**config.mk**
```make
export PLATFORM = asap7
export DESIGN_NAME = general_register_writeback_buffer_flat
export DESIGN_NICKNAME = d
export VERILOG_FILES = /design/src/rtl/general_register_writeback_buffer_if.sv /design/src/rtl/general_register_writeback_buffer.sv /design/src/flat_wrapper.sv
export SDC_FILE = /design/constraint.sdc
export NUM_CORES = 1
export LEC_CHECK = 0
export BUFFER_PORTS_ARGS = -buffer_cell BUFx4_ASAP7_75t_R
export CAP_MARGIN = 20
export CORE_MARGIN = 0.5
export CORE_UTILIZATION = 40
export CORNER = BC
export CTS_BUF_LIST = BUFx16f_ASAP7_75t_R
export DETAILED_ROUTE_END_ITERATION = 6
export HOLD_SLACK_MARGIN = 8.0
export PLACE_DENSITY = 0.69
export SLEW_MARGIN = 20
export SYNTH_ARGS = -nofsm -noshare
export SYNTH_HDL_FRONTEND = slang
export SYNTH_SLANG_ARGS = --single-unit
export TNS_END_PERCENT = 1
```
**constraint.sdc**
```tcl
# times in ps, capacitances in fF
create_clock -name clk -period 359 [get_ports clk]
set_clock_uncertainty 20 [all_clocks]
set_input_delay 17.95 -clock clk [delete_from_list [all_inputs] [get_ports clk]]
set_output_delay 17.95 -clock clk [all_outputs]
set_load 5 [all_outputs]
```
**src/rtl/general_register_writeback_buffer_if.sv**
```systemverilog
// Handshake, drain and lookup bundle between the writeback buffer and its
// producers / register file. "slave" is the buffer side, "master" the user side.
interface general_register_writeback_buffer_if #(
    parameter int ADDRESS_WIDTH = 2,
    parameter int DATA_WIDTH    = 32,
    parameter int DEPTH         = 4
);
    logic                       request_valid;
    logic                       request_ready;
    logic [ADDRESS_WIDTH-1:0]   request_address;
    logic [DATA_WIDTH-1:0]      request_data;
    logic                       write_inhibit;
    logic                       general_register_write_enable;
    logic [ADDRESS_WIDTH-1:0]   address_3;
    logic [DATA_WIDTH-1:0]      general_register_write_data;
    logic [ADDRESS_WIDTH-1:0]   lookup_address;
    logic                       lookup_hit;
    logic [DATA_WIDTH-1:0]      lookup_data;
    logic [$clog2(DEPTH):0]     occupancy;

    modport master (
        output request_valid, request_address, request_data, write_inhibit, lookup_address,
        input  request_ready, general_register_write_enable, address_3,
               general_register_write_data, lookup_hit, lookup_data, occupancy
    );

    modport slave (
        input  request_valid, request_address, request_data, write_inhibit, lookup_address,
        output request_ready, general_register_write_enable, address_3,
               general_register_write_data, lookup_hit, lookup_data, occupancy
    );
endinterface

```
**src/rtl/general_register_writeback_buffer.sv**
```systemverilog
// In-order writeback FIFO in front of the register file write port, with read bypass.
// Optional macro WRITEBACK_ZERO_REGISTER_DISCARD_EN: requests to register 0 are accepted and dropped.
module general_register_writeback_buffer #(
    parameter int ADDRESS_WIDTH = 2,
    parameter int DATA_WIDTH    = 32,
    parameter int DEPTH         = 4
) (
    input logic                            clk,
    input logic                            reset,
    general_register_writeback_buffer_if.slave bus
);
    localparam int PTR_W = $clog2(DEPTH);
    localparam int CNT_W = PTR_W + 1;

`ifdef WRITEBACK_ZERO_REGISTER_DISCARD_EN
    localparam bit DISCARD_ZERO = 1'b1;
`else
    localparam bit DISCARD_ZERO = 1'b0;
`endif

    logic [ADDRESS_WIDTH-1:0] entry_address [DEPTH];
    logic [DATA_WIDTH-1:0]    entry_data    [DEPTH];
    logic [DEPTH-1:0]         entry_valid;
    logic [PTR_W-1:0]         read_ptr;
    logic [PTR_W-1:0]         write_ptr;
    logic [CNT_W-1:0]         occupancy_count;

    logic full;
    logic empty;
    logic accept;
    logic enqueue;
    logic pop;
    logic [PTR_W-1:0] scan_index;

    assign full    = (occupancy_count == CNT_W'(DEPTH));
    assign empty   = (occupancy_count == '0);
    assign accept  = bus.request_valid && !full;
    assign enqueue = accept && !(DISCARD_ZERO && (bus.request_address == '0));
    assign pop     = !empty && !bus.write_inhibit;

    assign bus.request_ready                 = !full;
    assign bus.general_register_write_enable = pop;
    assign bus.address_3                     = empty ? '0 : entry_address[read_ptr];
    assign bus.general_register_write_data   = empty ? '0 : entry_data[read_ptr];
    assign bus.occupancy                     = occupancy_count;

    always_ff @(posedge clk) begin
        if (reset) begin
            read_ptr        <= '0;
            write_ptr       <= '0;
            occupancy_count <= '0;
            entry_valid     <= '0;
        end else begin
            if (enqueue) begin
                write_ptr              <= write_ptr + PTR_W'(1);
                entry_valid[write_ptr] <= 1'b1;
            end
            // A push never lands on the popped slot: push needs not-full, pop needs not-empty.
            if (pop) begin
                read_ptr              <= read_ptr + PTR_W'(1);
                entry_valid[read_ptr] <= 1'b0;
            end
            if (enqueue && !pop) begin
                occupancy_count <= occupancy_count + CNT_W'(1);
            end else if (!enqueue && pop) begin
                occupancy_count <= occupancy_count - CNT_W'(1);
            end
        end
    end

    always_ff @(posedge clk) begin
        if (enqueue) begin
            entry_address[write_ptr] <= bus.request_address;
            entry_data[write_ptr]    <= bus.request_data;
        end
    end

    // Walk from the most recently written slot backwards so the youngest match wins.
    always_comb begin
        bus.lookup_hit  = 1'b0;
        bus.lookup_data = '0;
        scan_index      = '0;
        for (int i = 0; i < DEPTH; i++) begin
            scan_index = write_ptr - PTR_W'(i + 1);
            if (!bus.lookup_hit && entry_valid[scan_index] &&
                (entry_address[scan_index] == bus.lookup_address) &&
                !(DISCARD_ZERO && (bus.lookup_address == '0))) begin
                bus.lookup_hit  = 1'b1;
                bus.lookup_data = entry_data[scan_index];
            end
        end
    end
endmodule
```
**src/flat_wrapper.sv**
```systemverilog
// flat-port wrapper written by rule: the top's interface ports become plain ports
module general_register_writeback_buffer_flat 
#(
    parameter int ADDRESS_WIDTH = 2,
    parameter int DATA_WIDTH    = 32,
    parameter int DEPTH         = 4
)
  (clk, reset, bus_request_valid, bus_request_address, bus_request_data, bus_write_inhibit, bus_lookup_address, bus_request_ready, bus_general_register_write_enable, bus_address_3, bus_general_register_write_data, bus_lookup_hit, bus_lookup_data, bus_occupancy);
  general_register_writeback_buffer_if #(.ADDRESS_WIDTH(ADDRESS_WIDTH), .DATA_WIDTH(DATA_WIDTH), .DEPTH(DEPTH)) bus_i ();
  input logic clk;
  input logic reset;
  input wire logic [$bits(bus_i.request_valid)-1:0] bus_request_valid;
  input wire logic [$bits(bus_i.request_address)-1:0] bus_request_address;
  input wire logic [$bits(bus_i.request_data)-1:0] bus_request_data;
  input wire logic [$bits(bus_i.write_inhibit)-1:0] bus_write_inhibit;
  input wire logic [$bits(bus_i.lookup_address)-1:0] bus_lookup_address;
  output wire logic [$bits(bus_i.request_ready)-1:0] bus_request_ready;
  output wire logic [$bits(bus_i.general_register_write_enable)-1:0] bus_general_register_write_enable;
  output wire logic [$bits(bus_i.address_3)-1:0] bus_address_3;
  output wire logic [$bits(bus_i.general_register_write_data)-1:0] bus_general_register_write_data;
  output wire logic [$bits(bus_i.lookup_hit)-1:0] bus_lookup_hit;
  output wire logic [$bits(bus_i.lookup_data)-1:0] bus_lookup_data;
  output wire logic [$bits(bus_i.occupancy)-1:0] bus_occupancy;
  assign bus_i.request_valid = bus_request_valid;
  assign bus_i.request_address = bus_request_address;
  assign bus_i.request_data = bus_request_data;
  assign bus_i.write_inhibit = bus_write_inhibit;
  assign bus_i.lookup_address = bus_lookup_address;
  assign bus_request_ready = bus_i.request_ready;
  assign bus_general_register_write_enable = bus_i.general_register_write_enable;
  assign bus_address_3 = bus_i.address_3;
  assign bus_general_register_write_data = bus_i.general_register_write_data;
  assign bus_lookup_hit = bus_i.lookup_hit;
  assign bus_lookup_data = bus_i.lookup_data;
  assign bus_occupancy = bus_i.occupancy;
  general_register_writeback_buffer #(.ADDRESS_WIDTH(ADDRESS_WIDTH), .DATA_WIDTH(DATA_WIDTH), .DEPTH(DEPTH)) u_core (.clk(clk), .reset(reset), .bus(bus_i));
endmodule
```
Word-level counts from Yosys, hierarchy flattened. Memory sizes are Yosys's and may differ from the RTL's. A register that Yosys moved wholly into a read port is not among the register bits. Cells that the tools add are included. W data, S select, Z words.

Bits in registers: 11. RAM bits: 136. Bits of input ports: 40. Logic and storage cells: 88. Memories kept: 2.

Memory list: u_core.entry_data (words 4, width 32, rd ports 5, clocked after Yosys merged registers in 2, write ports 1, line general_register_writeback_buffer.sv:22) `logic [DATA_WIDTH-1:0] entry_data [DEPTH];`; u_core.entry_address (words 4, width 2, rd ports 5, clocked after Yosys merged registers in 2, write ports 1, line general_register_writeback_buffer.sv:21) `logic [ADDRESS_WIDTH-1:0] entry_address [DEPTH];`.

$add $sub $neg: 7. $lt $le $gt $ge: 7. Equal/unequal tests: 5. Muxes and demuxes: 37. Bitwise operators: 3. Reduce and logical (&&, ||, !) cells: 23.

Operator list (number): $mux W32 (5); $mux W2 (9); $lt A2 B3 Y1 const B (5); $logic_and A1 B1 Y1 (13); $mux W1 (12); $mux W4 (3); $bmux W1 S2 (4); $eq A2 B2 Y1 (4); $logic_not A1 Y1 (8); $mux W3 (2); $add A2 B1 Y2 const B (2); $and A4 B4 Y4 (1); $demux W1 S2 (2); $ge A2 B1 Y1 const B (2); $not A4 Y4 (1); $or A4 B4 Y4 (1); $sub A2 B2 Y2 const B (2); $add A3 B1 Y3 const B (1); $eq A3 B3 Y1 const B (1); $logic_not A3 Y1 (1); $sub A3 B1 Y3 const B (1); $reduce_bool A2 Y1 (1); $sub A2 B1 Y2 const B (1).

Longest topological paths before layout. Gate-level depths: netlist of run 1.

Depth after elaboration: 17. Gate-level depth with buffers: 11.

Least setup slack after synthesis of run 1. No wires, ideal clock.

Kind: register -> output. Start: register u_core.write_ptr[0]. End: output port bus_lookup_data[7]. Arrival time: 266.5 ps. Required time: 321.0 ps. Path slack: 54.5 ps. Cell stages (with the launch flop): 11. Path buffers: 3. Cell sequence: DFFHQNx1 > BUFx3 > INVx2 > BUFx3 > AO21x1 > OA21x2 > AOI211x1 > AOI221x1 > BUFx2 > AO211x2 > AO22x1.

Cells in the longest elaborated chain, start to end: 17.

Ends and longest elaborated chain: start, declared (line general_register_writeback_buffer.sv:25) `logic [PTR_W-1:0] write_ptr;`; start signal, assigned (line general_register_writeback_buffer.sv:55) `write_ptr <= write_ptr + PTR_W'(1);`; $sub A2 B1 Y2 (line general_register_writeback_buffer.sv:84) `scan_index = write_ptr - PTR_W'(i + 1);`; $mem_v2 Z4 W2 or $bmux W1 S2 (tied branches); $eq A2 B2 Y1 or $mux W1 (tied branches) (line general_register_writeback_buffer.sv:86, general_register_writeback_buffer.sv:85); $logic_and A1 B1 Y1 (line general_register_writeback_buffer.sv:85) `if (!bus.lookup_hit && entry_valid[scan_index] &&`; $mux W1 (line general_register_writeback_buffer.sv:85); $logic_not A1 Y1 (line general_register_writeback_buffer.sv:85); $logic_and A1 B1 Y1 (2 in series) (line general_register_writeback_buffer.sv:85); $mux W1 (line general_register_writeback_buffer.sv:85); $logic_not A1 Y1 (line general_register_writeback_buffer.sv:85); $logic_and A1 B1 Y1 (2 in series) (line general_register_writeback_buffer.sv:85); $mux W1 (line general_register_writeback_buffer.sv:85); $logic_not A1 Y1 (line general_register_writeback_buffer.sv:85); $logic_and A1 B1 Y1 (2 in series) (line general_register_writeback_buffer.sv:85); $mux W32 * (line general_register_writeback_buffer.sv:85); end, declared (line flat_wrapper.sv:22) `output wire logic [$bits(bus_i.lookup_data)-1:0] bus_lookup_data;`.

Mark *: on every way between the ends. The rest lies on a longest branch, timed or not. The select of a mux whose other input is x is not followed.

Worst setup path after layout of run 1.
Start: register u_core.write_ptr[1]. End: output port bus_lookup_data[14].

The elaborated chain is that of the path after synthesis.

==> metrics, run 1 <==
status=finished with violations; violated checks=setup timing; weighted congestion reported at the end of routability-driven placement=around 0.57; Crit path top cell by count=BUFx6f_ASAP7_75t_R; largest vdd supply drop=roughly 6400 uV; placed wire-length estimate=about 3100 um; reg-to-reg setup timing slack=around 42 ps; Die ar.=510.5 um2; Worst Min Path Start=bus_request_data[31]; fraction of synthesized cell area taken by the top area cell type=approximately a quarter; measured slew at the worst slew-check pin=roughly 230 ps; total clock buffers created by CTS=17; RSZ-0062 raised after global routing=true; top cells by area in the synthesized netlist=DFFHQNx1_ASAP7_75t_R, AO21x1_ASAP7_75t_R, OA211x2_ASAP7_75t_R, NAND2x1_ASAP7_75t_R, NOR2x1_ASAP7_75t_R; part of the cycle the worst path needs=103.3%; endpoints failing setup=32; total global routing track utilization=a little under an eighth; clock input transition at the sequential cells of the worst setup and hold paths=11 ps; CTS tree=built; die boundary height=22.59 um; Initial DRT Pass Iterations=4; capture instance of the worst register-to-register path=u_core.entry_data[3][21]$_DFFE_PP_; top-count cell post-synth=AO21x1_ASAP7_75t_R; slack of the critical path=-11.92 ps; total wire length=approximately 5000 um; starting density of the core=about two fifths; proportion of synthesized flip-flops having asynchronous set or reset=0%; type of the tightest min-delay check=primary input to register; net count after synthesis=between 1.5k and 2k; share of synthesized area occupied by flip-flops and latches=between 20% and 30%; Primary FF master, synth=DFFHQNx1_ASAP7_75t_R; required time of the critical path=~320 ps; P per Cell Area=19610 nW/um2; synthesis-to-finish area growth=19.22%; worst flop-to-flop path startpoint=u_core.write_ptr[0]$_SDFFE_PP0P_; cell type with the highest aggregate area in the netlist=DFFHQNx1_ASAP7_75t_R; post-detailed-route via-to-cell ratio=a little under 8; # clock sinks=roughly 150; final critical-path required period=roughly 370 ps; Min-Delay Path Depth=5; maximum frequency from static timing analysis=between 2000 and 3000 MHz; Final Hold Viols=0; buffer and inverter count on the worst path=3; deepest level of the CTS H-tree=4; top post-synthesis cells by count=AO21x1_ASAP7_75t_R, NAND2x1_ASAP7_75t_R, OA211x2_ASAP7_75t_R; Horiz. Die Dim=around 23 um; Startpoint Class=register; kind of capture point of the worst setup path=output port; post-layout instance count excluding filler cells=2079; average wire per standard cell=2.384 um; max cap viols=0; CP arrival=333 ps; antenna-violating nets left=0; aggregate negative setup slack=-279.5 ps; Placed Cells incl. Taps=1846; terminating pin of the worst hold path=u_core.entry_data[1][31]$_DFFE_PP_; Crit-path slowest cell=DFFHQNx3_ASAP7_75t_R; total via count in the routed design=~16k; core area=between 400 and 500 um2; Synth Cell Area=approximately 190 um2; Diodes inserted=0; count of boundary I/O pins=roughly 110; global-route wire length before repair=about 7500 um; CP Class=register to output port; number of slew-limit violations in the final report=0; ordered list of cells on the worst path=BUFx6f -> BUFx6f -> OA211x2 -> AO21x1 -> AND3x1 -> AO221x1 -> AO21x1 -> BUFx6f; buffer cell driving the clock tree root=BUFx16f_ASAP7_75t_R; maximum buffer depth of the clock tree=2; PortBufs=111; number of register bits inferred by synthesis=151; clock insertion delay at the later pin of the skew report=50 ps; count of mapped cells out of synthesis=between 1.5k and 2k; net total in the final layout=around 1.9k; leakage power=149.0 nW; via count of the first global-routing pass=14.56k; Critical Path Fanout Max=between 50 and 60; # rows=79; count of unique library cells instantiated by Yosys=28; synthesized area per cell=approximately 0.11 um2; dominant delay contributor by cell family on the critical path=compound AO/OA/AOI/OAI gates; drt drc=0; Slew HR=a little under 30%; number of warnings printed during yosys synthesis=1; worst stage delay on the critical path=roughly 60 ps; pin count of the biggest net entering global routing=just over 90; GRT overflow=0; Worst Reg2Reg Path Length in Cells=9; drt first-iter violations=between 400 and 500; fraction of layout instances using a drive strength above 1=between 40% and 50%
==> layout make-up <==
type | count | area (um2)
clock buffers | 22 | 7.057
clock inverters | 10 | 1.050
fillers | 2372 | 237.2
inverters | 121 | 5.395
multi-input cells | 1255 | 126.1
flip-flops and latches | 151 | 44.15
well taps | 158 | 4.607
repair buffers | 362 | 34.07
==> tightest hold or removal path: cells and delay by family <==
kind,cells,cell delay (ps)
buffers and inverters,4,56
AOI/OAI and AO/OA,1,16
==> metal layers <==
metal | GRT usage (%) | wire length (um) | vias up | share of wire (%)
M4 | 2.163 | 544 | 108 | 11
M7 | 0 | 0 | - | 0
M5 | 2.047 | 83 | 0 | 1.7
M3 | 24.94 | 2496 | 1011 | 50
M1 | - | - | 6253 | -
M2 | 27.25 | 1832 | 8735 | 37
M6 | 0 | 0 | 0 | 0
==> sequential cells by signal (all words and copies together) (netlist names), named ones only <==
name / flops
u_core.entry_data: 128
u_core.entry_address: 8
u_core.write_ptr: 2
u_core.entry_valid: 4
u_core.bus.occupancy: 3
u_core.read_ptr: 2
==> cell families (layout without fill, tap and decap cells) <==
logic type                count (synthesis)  in the layout  synth area share [%]
AOI/OAI and AO/OA                       674            674                 39.37
DFF                                     151            151                 23.60
buffers and inverters                   284            515                 9.254
and+or+nand+nor                         569            569                 26.74
xor gates and xnor gates                 12             12                 1.032
==> power by group <==
group	total, mW	internal [mW]	switching (mW)
sequential	1.26	0.986	0.278
combinational	2.20	1.18	1.02
clock	0.894	0.573	0.321
total	4.36	2.74	1.62
==> worst max-delay path by stage <==
stage / slack (ps) / depth (start not counted) / from / endpoint
floorplan: 55 / 10 / u_core.write_ptr[0]$_SDFFE_PP0P_ / bus_lookup_data[7]
global placement: 10 / 9 / u_core.write_ptr[1]$_SDFFE_PP0P_ / bus_lookup_data[31]
detailed placement: 7 / 9 / u_core.write_ptr[1]$_SDFFE_PP0P_ / bus_lookup_data[31]
CTS: -17 / 12 / u_core.write_ptr[0]$_SDFFE_PP0P_ / bus_lookup_data[24]
global route: -24 / 12 / u_core.write_ptr[0]$_SDFFE_PP0P_ / bus_lookup_data[24]
finish: -12 / 8 / u_core.write_ptr[1]$_SDFFE_PP0P_ / bus_lookup_data[14]
==> per-stage QoR <==
| step | area (um2) | worst slack (ps) | total power [mW] | utilization (%) | hold slack [ps] |
|---|---|---|---|---|---|
| finish | 222.4 | -11.92 | 4.361 | 48.39 | 12.86 |
| global route | 222.4 | -23.55 | 4.483 | 48.39 | 9.220 |
| CTS | 221.5 | -17.00 | 4.332 | 48.21 | 8.204 |
| global placement | 195.9 | 10.01 | 3.263 | 42.64 | 13.62 |
| floorplan | 186.5 | 54.54 | 2.928 | - | -7.316 |
| detailed placement | 195.9 | 7.052 | 3.279 | 42.64 | 13.84 |
==> layout by cell type (no fill, tap or decap), types with 7 or more instances in the layout <==
master                instances
AO22x2_ASAP7_75t_R           24
BUFx6f_ASAP7_75t_R           48
BUFx16f_ASAP7_75t_R          22
BUFx2_ASAP7_75t_R           176
DFFHQNx1_ASAP7_75t_R        147
BUFx4_ASAP7_75t_R            81
BUFx3_ASAP7_75t_R            43
AO211x2_ASAP7_75t_R          33
AND3x1_ASAP7_75t_R           38
INVx1_ASAP7_75t_R           119
AND2x2_ASAP7_75t_R          109
NOR2x1_ASAP7_75t_R          165
OA211x2_ASAP7_75t_R         209
NAND2x1_ASAP7_75t_R         236
AO221x1_ASAP7_75t_R           7
BUFx4f_ASAP7_75t_R           10
OA21x2_ASAP7_75t_R           75
AO21x1_ASAP7_75t_R          306
==> what timing repair did <==
item,4_1_cts,5_1_grt
gates resized for setup,98,32
setup endpoints to repair,33,33
hold buffers,176,0
endpoints found under the hold margin,151,0
setup buffers,20,1
pin swaps,9,9
gates cloned,4,0
Note: power is estimated with default switching activity, not from simulation.
==> inputs of run 2 (changes only) <==
Settings changed: TNS_END_PERCENT 1 to 20.
Clock period 359 ps to 470 ps, I/O delays scaled along.
==> metrics, run 2 (synthesis results as in run 1) <==
status=complete, no violations (was finished with violations); placed wire-length estimate=3025 um (was 3125 um); internal power of the cells=1.983 mW (was 2.737 mW); RSZ-0062 raised after global routing=false (was true); pin count of the biggest net entering global routing=97 (was 93); global-route wire length before repair=7324 um (was 7525 um); total wire length=4925 um (was 4957 um); total power after layout=3.194 mW (was 4.361 mW); Horiz. Die Dim=22.59 um (unchanged); drt first-iter violations=375 (was 408); largest vdd supply drop=5748 uV (was 6371 uV); Crit-path slowest cell=DFFHQNx3_ASAP7_75t_R (unchanged); weighted congestion reported at the end of routability-driven placement=0.5419 (was 0.5653); deepest level of the CTS H-tree=4 (unchanged); Clock Power Share=19.5% (was 20.5%); Crit path top cell by count=BUFx6f_ASAP7_75t_R (unchanged); type of the tightest min-delay check=primary input to register (unchanged); total global routing track utilization=11.49% (was 11.68%); final critical-path required period=464.3 ps; GRT overflow=0 (unchanged); commonest non-fill, non-tap cells in the layout=AO21x1_ASAP7_75t_R, NAND2x1_ASAP7_75t_R, OA211x2_ASAP7_75t_R, BUFx2_ASAP7_75t_R, NOR2x1_ASAP7_75t_R (unchanged); worst slack after detailed placement=47.48 ps (was 7.052 ps); maximum frequency from static timing analysis=2154 MHz; FF/Latch Area=44.15 um2 (unchanged); required time of the critical path=427 ps (was 321 ps); clock insertion delay at the later pin of the skew report=61 ps (was 50 ps); worst stage delay on the critical path=67 ps (was 59 ps); Slew HR=27.31% (was 29.48%); # clock sinks=151 (unchanged); endpoints failing setup=0 (was 32); PortBufs=111 (unchanged); number of slew-limit violations in the final report=0 (unchanged); core area=459.6 um2 (unchanged); Seq pwr share=30.4% (was 29.0%); via count of the first global-routing pass=13.95k (was 14.56k); count of fill cells added during filler insertion=2456 (was 2372); kind of capture point of the worst setup path=output port (unchanged); share of total power consumed by net switching=37.90% (was 37.24%); drt drc=0 (unchanged); CP Class=register to output port (unchanged); average wire per standard cell=2.423 um (was 2.384 um); Psw=1.211 mW (was 1.624 mW); Worst Hold Slack=9.167 ps (was 12.86 ps); ordered list of cells on the worst path=BUFx6f -> OA211x2 -> OR3x1 -> AO221x1 -> AOI221x1 -> BUFx6f -> AO211x2 -> AO22x1 -> BUFx4 (was BUFx6f -> BUFx6f -> OA211x2 -> AO21x1 -> AND3x1 -> AO221x1 -> AO21x1 -> BUFx6f); register with the most flip-flops=u_core.entry_data (unchanged); Diodes inserted=0 (unchanged); aggregate negative setup slack=0 ps (was -279.5 ps); multi-input combinational cell area=125.3 um2 (was 126.1 um2); fraction of layout instances using a drive strength above 1=42.83% (was 45.71%); leakage power=137.6 nW (was 149.0 nW); Initial DRT Pass Iterations=4 (unchanged); antenna-violating nets left=0 (unchanged); net total in the final layout=1902 (was 1948); buffer cell driving the clock tree root=BUFx16f_ASAP7_75t_R (unchanged); total via count in the routed design=15.89k (was 16.11k); part of the cycle the worst path needs=a little over nine tenths; # rows=79 (unchanged); Critical Path Fanout Max=89 (was 52); max cap viols=0 (unchanged); total clock buffers created by CTS=17 (unchanged); maximum buffer depth of the clock tree=2 (unchanged); measured slew at the worst slew-check pin=232.6 ps (was 225.7 ps); die boundary height=22.59 um (unchanged); buffer and inverter count on the worst path=3 (unchanged); CTS tree=built (unchanged); slack of the critical path=5.737 ps (was -11.92 ps); synthesis-to-finish area growth=14.59% (was 19.22%); post-detailed-route via-to-cell ratio=7.818 (was 7.747); CP arrival=421 ps (was 333 ps); P per Cell Area=14940 nW/um2 (was 19610 nW/um2); most common library cell in the layout ignoring fill and taps=AO21x1_ASAP7_75t_R (unchanged); clock input transition at the sequential cells of the worst setup and hold paths=11 ps (about the same); Final Hold Viols=0 (unchanged); Gate power share=50.0% (was 50.5%); dominant delay contributor by cell family on the critical path=compound AO/OA/AOI/OAI gates (unchanged); flip-flop count of the largest register after layout=128 (unchanged); biggest regs=u_core.entry_data x128, u_core.entry_address x8, u_core.entry_valid x4 (unchanged); count of boundary I/O pins=112 (unchanged); starting density of the core=40.59% (unchanged); Startpoint Class=register (unchanged); Die ar.=510.5 um2 (unchanged)
[run 2: timing repair]
item                                   in CTS  in global routing
resized for setup                           1                  2
cloned                                      0                  0
hold buffers                              161                  7
endpoints found under the hold margin     150                  9
setup endpoints to repair                  20                 33
setup buffers                               0                  4
pin swaps                                   0                  1
[run 2: worst register-to-register path, delay by kind of cell (launching register included)]
| kind | cells | stage delay (ps) |
|---|---|---|
| AO/OA/AOI/OAI | 1 | 17 |
| flip-flops | 1 | 70 |
| AND/OR/NAND/NOR | 2 | 93 |
| buffers and inverters | 4 | 142 |
[run 2: area by class of cell]
type                            instances  area share (%)
Multi-Input combinational cell       1255           58.64
Timing Repair Buffer                  316           12.77
Clock buffer                           19           2.851
Clock inverter                         13          0.4297
Tap cell                              158           2.155
Sequential cell                       151           20.65
Inverter                              121           2.503
[run 2: metal layers]
layer | routed length (um) | vias up | track usage (%)
M3 | 2437 | 963 | 23.79
M1 | - | 6161 | -
M2 | 1875 | 8664 | 27.02
M4 | 521 | 104 | 2.574
M6 | 0 | 0 | 0
M5 | 90 | 2 | 2.299
M7 | 0 | - | 0
[run 2: path summary, 6_finish.rpt]
check                                                      start                                 end  slack [ps]  cells after the start
worst max-delay path            u_core.write_ptr[1]$_SDFFE_PP0P_                 bus_lookup_data[23]           6                      9
worst min-delay path                                       reset    u_core.write_ptr[1]$_SDFFE_PP0P_           9                      6
worst max register to register  u_core.write_ptr[0]$_SDFFE_PP0P_  u_core.entry_data[1][26]$_DFFE_PP_         105                      7
worst min register to register  u_core.entry_valid[1]$_SDFF_PP0_    u_core.entry_valid[1]$_SDFF_PP0_          33                      2
[run 2: power groups by stage]
| stage | logic [mW] | clock network (mW) | registers [mW] |
|---|---|---|---|
| 5_1_grt | 1.66 | 0.644 | 0.985 |
| 6_report | 1.60 | 0.624 | 0.972 |
| 2_1_floorplan | 1.29 | 0 | 0.943 |
| 3_3_place_gp | 1.50 | 0 | 0.985 |
| 4_1_cts | 1.58 | 0.626 | 0.975 |
| 3_5_place_dp | 1.51 | 0 | 0.986 |
[run 2: through the flow]
step / area [um2] / util, % / std cells
floorplan: 186.5 / - / 1690
finish: 213.8 / 46.51 / 2033
global placement: 194.0 / 42.21 / 1829
CTS: 212.8 / 46.29 / 2022
detailed placement: 194.0 / 42.21 / 1829
global route: 213.8 / 46.51 / 2033
==> inputs of run 3 (changes only) <==
Settings changed: PLACE_DENSITY 0.69 to 0.66.
==> metrics, run 3 (synthesis results as in run 1) <==
clock insertion delay at the later pin of the skew report=51 ps (was 61 ps); final critical-path required period=454.5 ps (was 464.3 ps); Seq pwr share=30.5% (was 30.4%); CP arrival=411 ps (was 421 ps); measured slew at the worst slew-check pin=197.9 ps (was 232.6 ps); commonest non-fill, non-tap cells in the layout=AO21x1_ASAP7_75t_R, NAND2x1_ASAP7_75t_R, OA211x2_ASAP7_75t_R, NOR2x1_ASAP7_75t_R, BUFx2_ASAP7_75t_R (was AO21x1_ASAP7_75t_R, NAND2x1_ASAP7_75t_R, OA211x2_ASAP7_75t_R, BUFx2_ASAP7_75t_R, NOR2x1_ASAP7_75t_R); post-detailed-route via-to-cell ratio=7.777 (was 7.818); required time of the critical path=427 ps (about the same); # clock sinks=151 (unchanged); Diodes inserted=0 (unchanged); drt first-iter violations=412 (was 375); P per Cell Area=14970 nW/um2 (was 14940 nW/um2); CTS tree=built (unchanged); # rows=79 (unchanged); core area=459.6 um2 (unchanged); status=complete, no violations (unchanged); biggest regs=u_core.entry_data x128, u_core.entry_address x8, u_core.entry_valid x4 (unchanged); register with the most flip-flops=u_core.entry_data (unchanged); RSZ-0062 raised after global routing=false (unchanged); number of slew-limit violations in the final report=0 (unchanged); worst flop-to-flop path startpoint=u_core.write_ptr[1]$_SDFFE_PP0P_ (was u_core.write_ptr[0]$_SDFFE_PP0P_); CP Class=register to output port (unchanged); Slew HR=38.16% (was 27.31%); capture instance of the worst register-to-register path=u_core.entry_data[1][10]$_DFFE_PP_ (was u_core.entry_data[1][26]$_DFFE_PP_); leakage power=137.8 nW (was 137.6 nW); Worst Min Path Start=bus_request_data[30] (was reset); drt drc=0 (unchanged); count of boundary I/O pins=112 (unchanged); PortBufs=111 (unchanged); GRT busiest layer=M2 (unchanged); terminating pin of the worst hold path=u_core.entry_data[1][30]$_DFFE_PP_ (was u_core.write_ptr[1]$_SDFFE_PP0P_); aggregate negative setup slack=0 ps (unchanged); average wire per standard cell=2.397 um (was 2.423 um); part of the cycle the worst path needs=96.71% (was 98.78%); M2 track utilization from global routing=27.17% (was 27.02%); slack of the critical path=15.45 ps (was 5.737 ps); Initial DRT Pass Iterations=5 (was 4); reg-to-reg setup timing slack=133 ps (was 105 ps); internal power of the cells=1.993 mW (was 1.983 mW); maximum buffer depth of the clock tree=2 (unchanged); synthesis-to-finish area growth=14.48% (was 14.59%); pin count of the biggest net entering global routing=129 (was 97); Min-Delay Path Depth=5 (was 6); total global routing track utilization=11.39% (was 11.49%); antenna-violating nets left=0 (unchanged); Critical Path Fanout Max=44 (was 89); endpoints failing setup=0 (unchanged); Final Hold Viols=0 (unchanged); most common library cell in the layout ignoring fill and taps=AO21x1_ASAP7_75t_R (unchanged); Clock Power Share=19.8% (was 19.5%); global routing M4 resource utilization=2.155% (was 2.574%); Worst Reg2Reg Path Length in Cells=6 (was 7); buffer cell driving the clock tree root=BUFx16f_ASAP7_75t_R (unchanged); starting density of the core=40.59% (unchanged); flip-flop count of the largest register after layout=128 (unchanged); Startpoint Class=register (unchanged); GRT overflow=0 (unchanged); weighted congestion reported at the end of routability-driven placement=0.5708 (was 0.5419); Horiz. Die Dim=22.59 um (unchanged); placed wire-length estimate=3041 um (was 3025 um); kind of capture point of the worst setup path=output port (unchanged); via count of the first global-routing pass=14.01k (was 13.95k); maximum frequency from static timing analysis=2200 MHz (was 2154 MHz); global-route wire length before repair=7357 um (was 7324 um); Gate power share=49.7% (was 50.0%); total power after layout=3.197 mW (was 3.194 mW); net total in the final layout=1893 (was 1902); total wire length=4851 um (was 4925 um); share of total power consumed by net switching=37.65% (was 37.90%); fraction of layout instances using a drive strength above 1=42.55% (was 42.83%); max cap viols=0 (unchanged); clock input transition at the sequential cells of the worst setup and hold paths=10 ps (was 11 ps); die boundary height=22.59 um (unchanged); largest vdd supply drop=4797 uV (was 5748 uV); deepest level of the CTS H-tree=4 (unchanged); GRT M3 Usage=23.41% (was 23.79%); total clock buffers created by CTS=17 (unchanged); count of fill cells added during filler insertion=2463 (was 2456); total via count in the routed design=15.74k (was 15.89k); worst slack after detailed placement=44.22 ps (was 47.48 ps); Psw=1.204 mW (was 1.211 mW); Die ar.=510.5 um2 (unchanged); type of the tightest min-delay check=primary input to register (unchanged)
-- run 3: changes by cell type in the layout (fill, tap and decap cells not counted) --
cell                 previous run  this run
INVx3_ASAP7_75t_R               5         6
BUFx2_ASAP7_75t_R             168       159
BUFx6f_ASAP7_75t_R              8         7
INVx5_ASAP7_75t_R               2         1
INVx2_ASAP7_75t_R               5         3
INVx4_ASAP7_75t_R               0         1
BUFx4f_ASAP7_75t_R              0         1
BUFx16f_ASAP7_75t_R            19        21
BUFx4_ASAP7_75t_R             112       111
-- run 3: per-stage QoR --
stage	cell area, um2	hold WS [ps]	instances	utilization, %
after floorplan	186.5	-1.766	1690	-
after global routing	213.6	8.956	2024	46.47
final	213.6	12.52	2024	46.47
after detailed placement	194.2	19.21	1831	42.25
after global placement	194.2	19.02	1831	42.25
after CTS	213.2	8.069	2023	46.39
-- run 3: per-layer routing --
layer	wire length, um	part of all wire (%)
M7	0	0
M3	2393	49
M5	103	2.1
M6	0	0
M4	467	9.6
M2	1886	39
-- run 3: worst max-delay path by stage --
stage | start | end | slack (ps)
2_1_floorplan | u_core.write_ptr[0]$_SDFFE_PP0P_ | bus_lookup_data[7] | 160
4_1_cts | u_core.write_ptr[1]$_SDFFE_PP0P_ | bus_lookup_data[20] | 7
3_3_place_gp | u_core.write_ptr[1]$_SDFFE_PP0P_ | bus_lookup_data[20] | 51
6_report | u_core.write_ptr[0]$_SDFFE_PP0P_ | bus_lookup_data[20] | 15
3_5_place_dp | u_core.write_ptr[1]$_SDFFE_PP0P_ | bus_lookup_data[20] | 44
5_1_grt | u_core.write_ptr[0]$_SDFFE_PP0P_ | bus_lookup_data[21] | 1
-- run 3: worst max-delay path, stage by stage, from the launching register on --
cell and delay [ps]:
DFFHQNx3_ASAP7_75t_R 68, BUFx3_ASAP7_75t_R 40, NAND2x1_ASAP7_75t_R 18, OA211x2_ASAP7_75t_R 32, AO21x1_ASAP7_75t_R 17, AOI211x1_ASAP7_75t_R 26, AOI221x1_ASAP7_75t_R 28, BUFx6f_ASAP7_75t_R 31
AO211x2_ASAP7_75t_R 28, AO22x1_ASAP7_75t_R 21, BUFx4_ASAP7_75t_R 23
-- run 3: area by class of cell --
cell class                      count  area (um2)  area share, %
Tap cell                          158       4.607          2.157
Timing Repair Buffer              307       26.83          12.56
Multi-Input combinational cell   1255       125.3          58.69
Clock inverter                     12      0.8456         0.3960
Inverter                          121       5.365          2.512
Sequential cell                   151       44.15          20.67
Clock buffer                       20       6.415          3.004
-- run 3: timing repair --
item / 4_1_cts / 5_1_grt
pin swaps: 0 / 0
gates resized for setup: 2 / 3
hold endpoints to repair: 151 / 0
endpoints found under the setup margin: 22 / 18
gates cloned: 0 / 0
hold buffers: 159 / 0
setup buffers: 1 / 0
-- run 3: power groups by stage --
stage               Sequential [mW]  Clock (mW)  Combinational, mW
detailed placement            0.988           0               1.51
floorplan                     0.943           0               1.29
global route                  0.987       0.659               1.65
finish                        0.975       0.634               1.59
global placement              0.987           0               1.50
CTS                           0.975       0.641               1.58
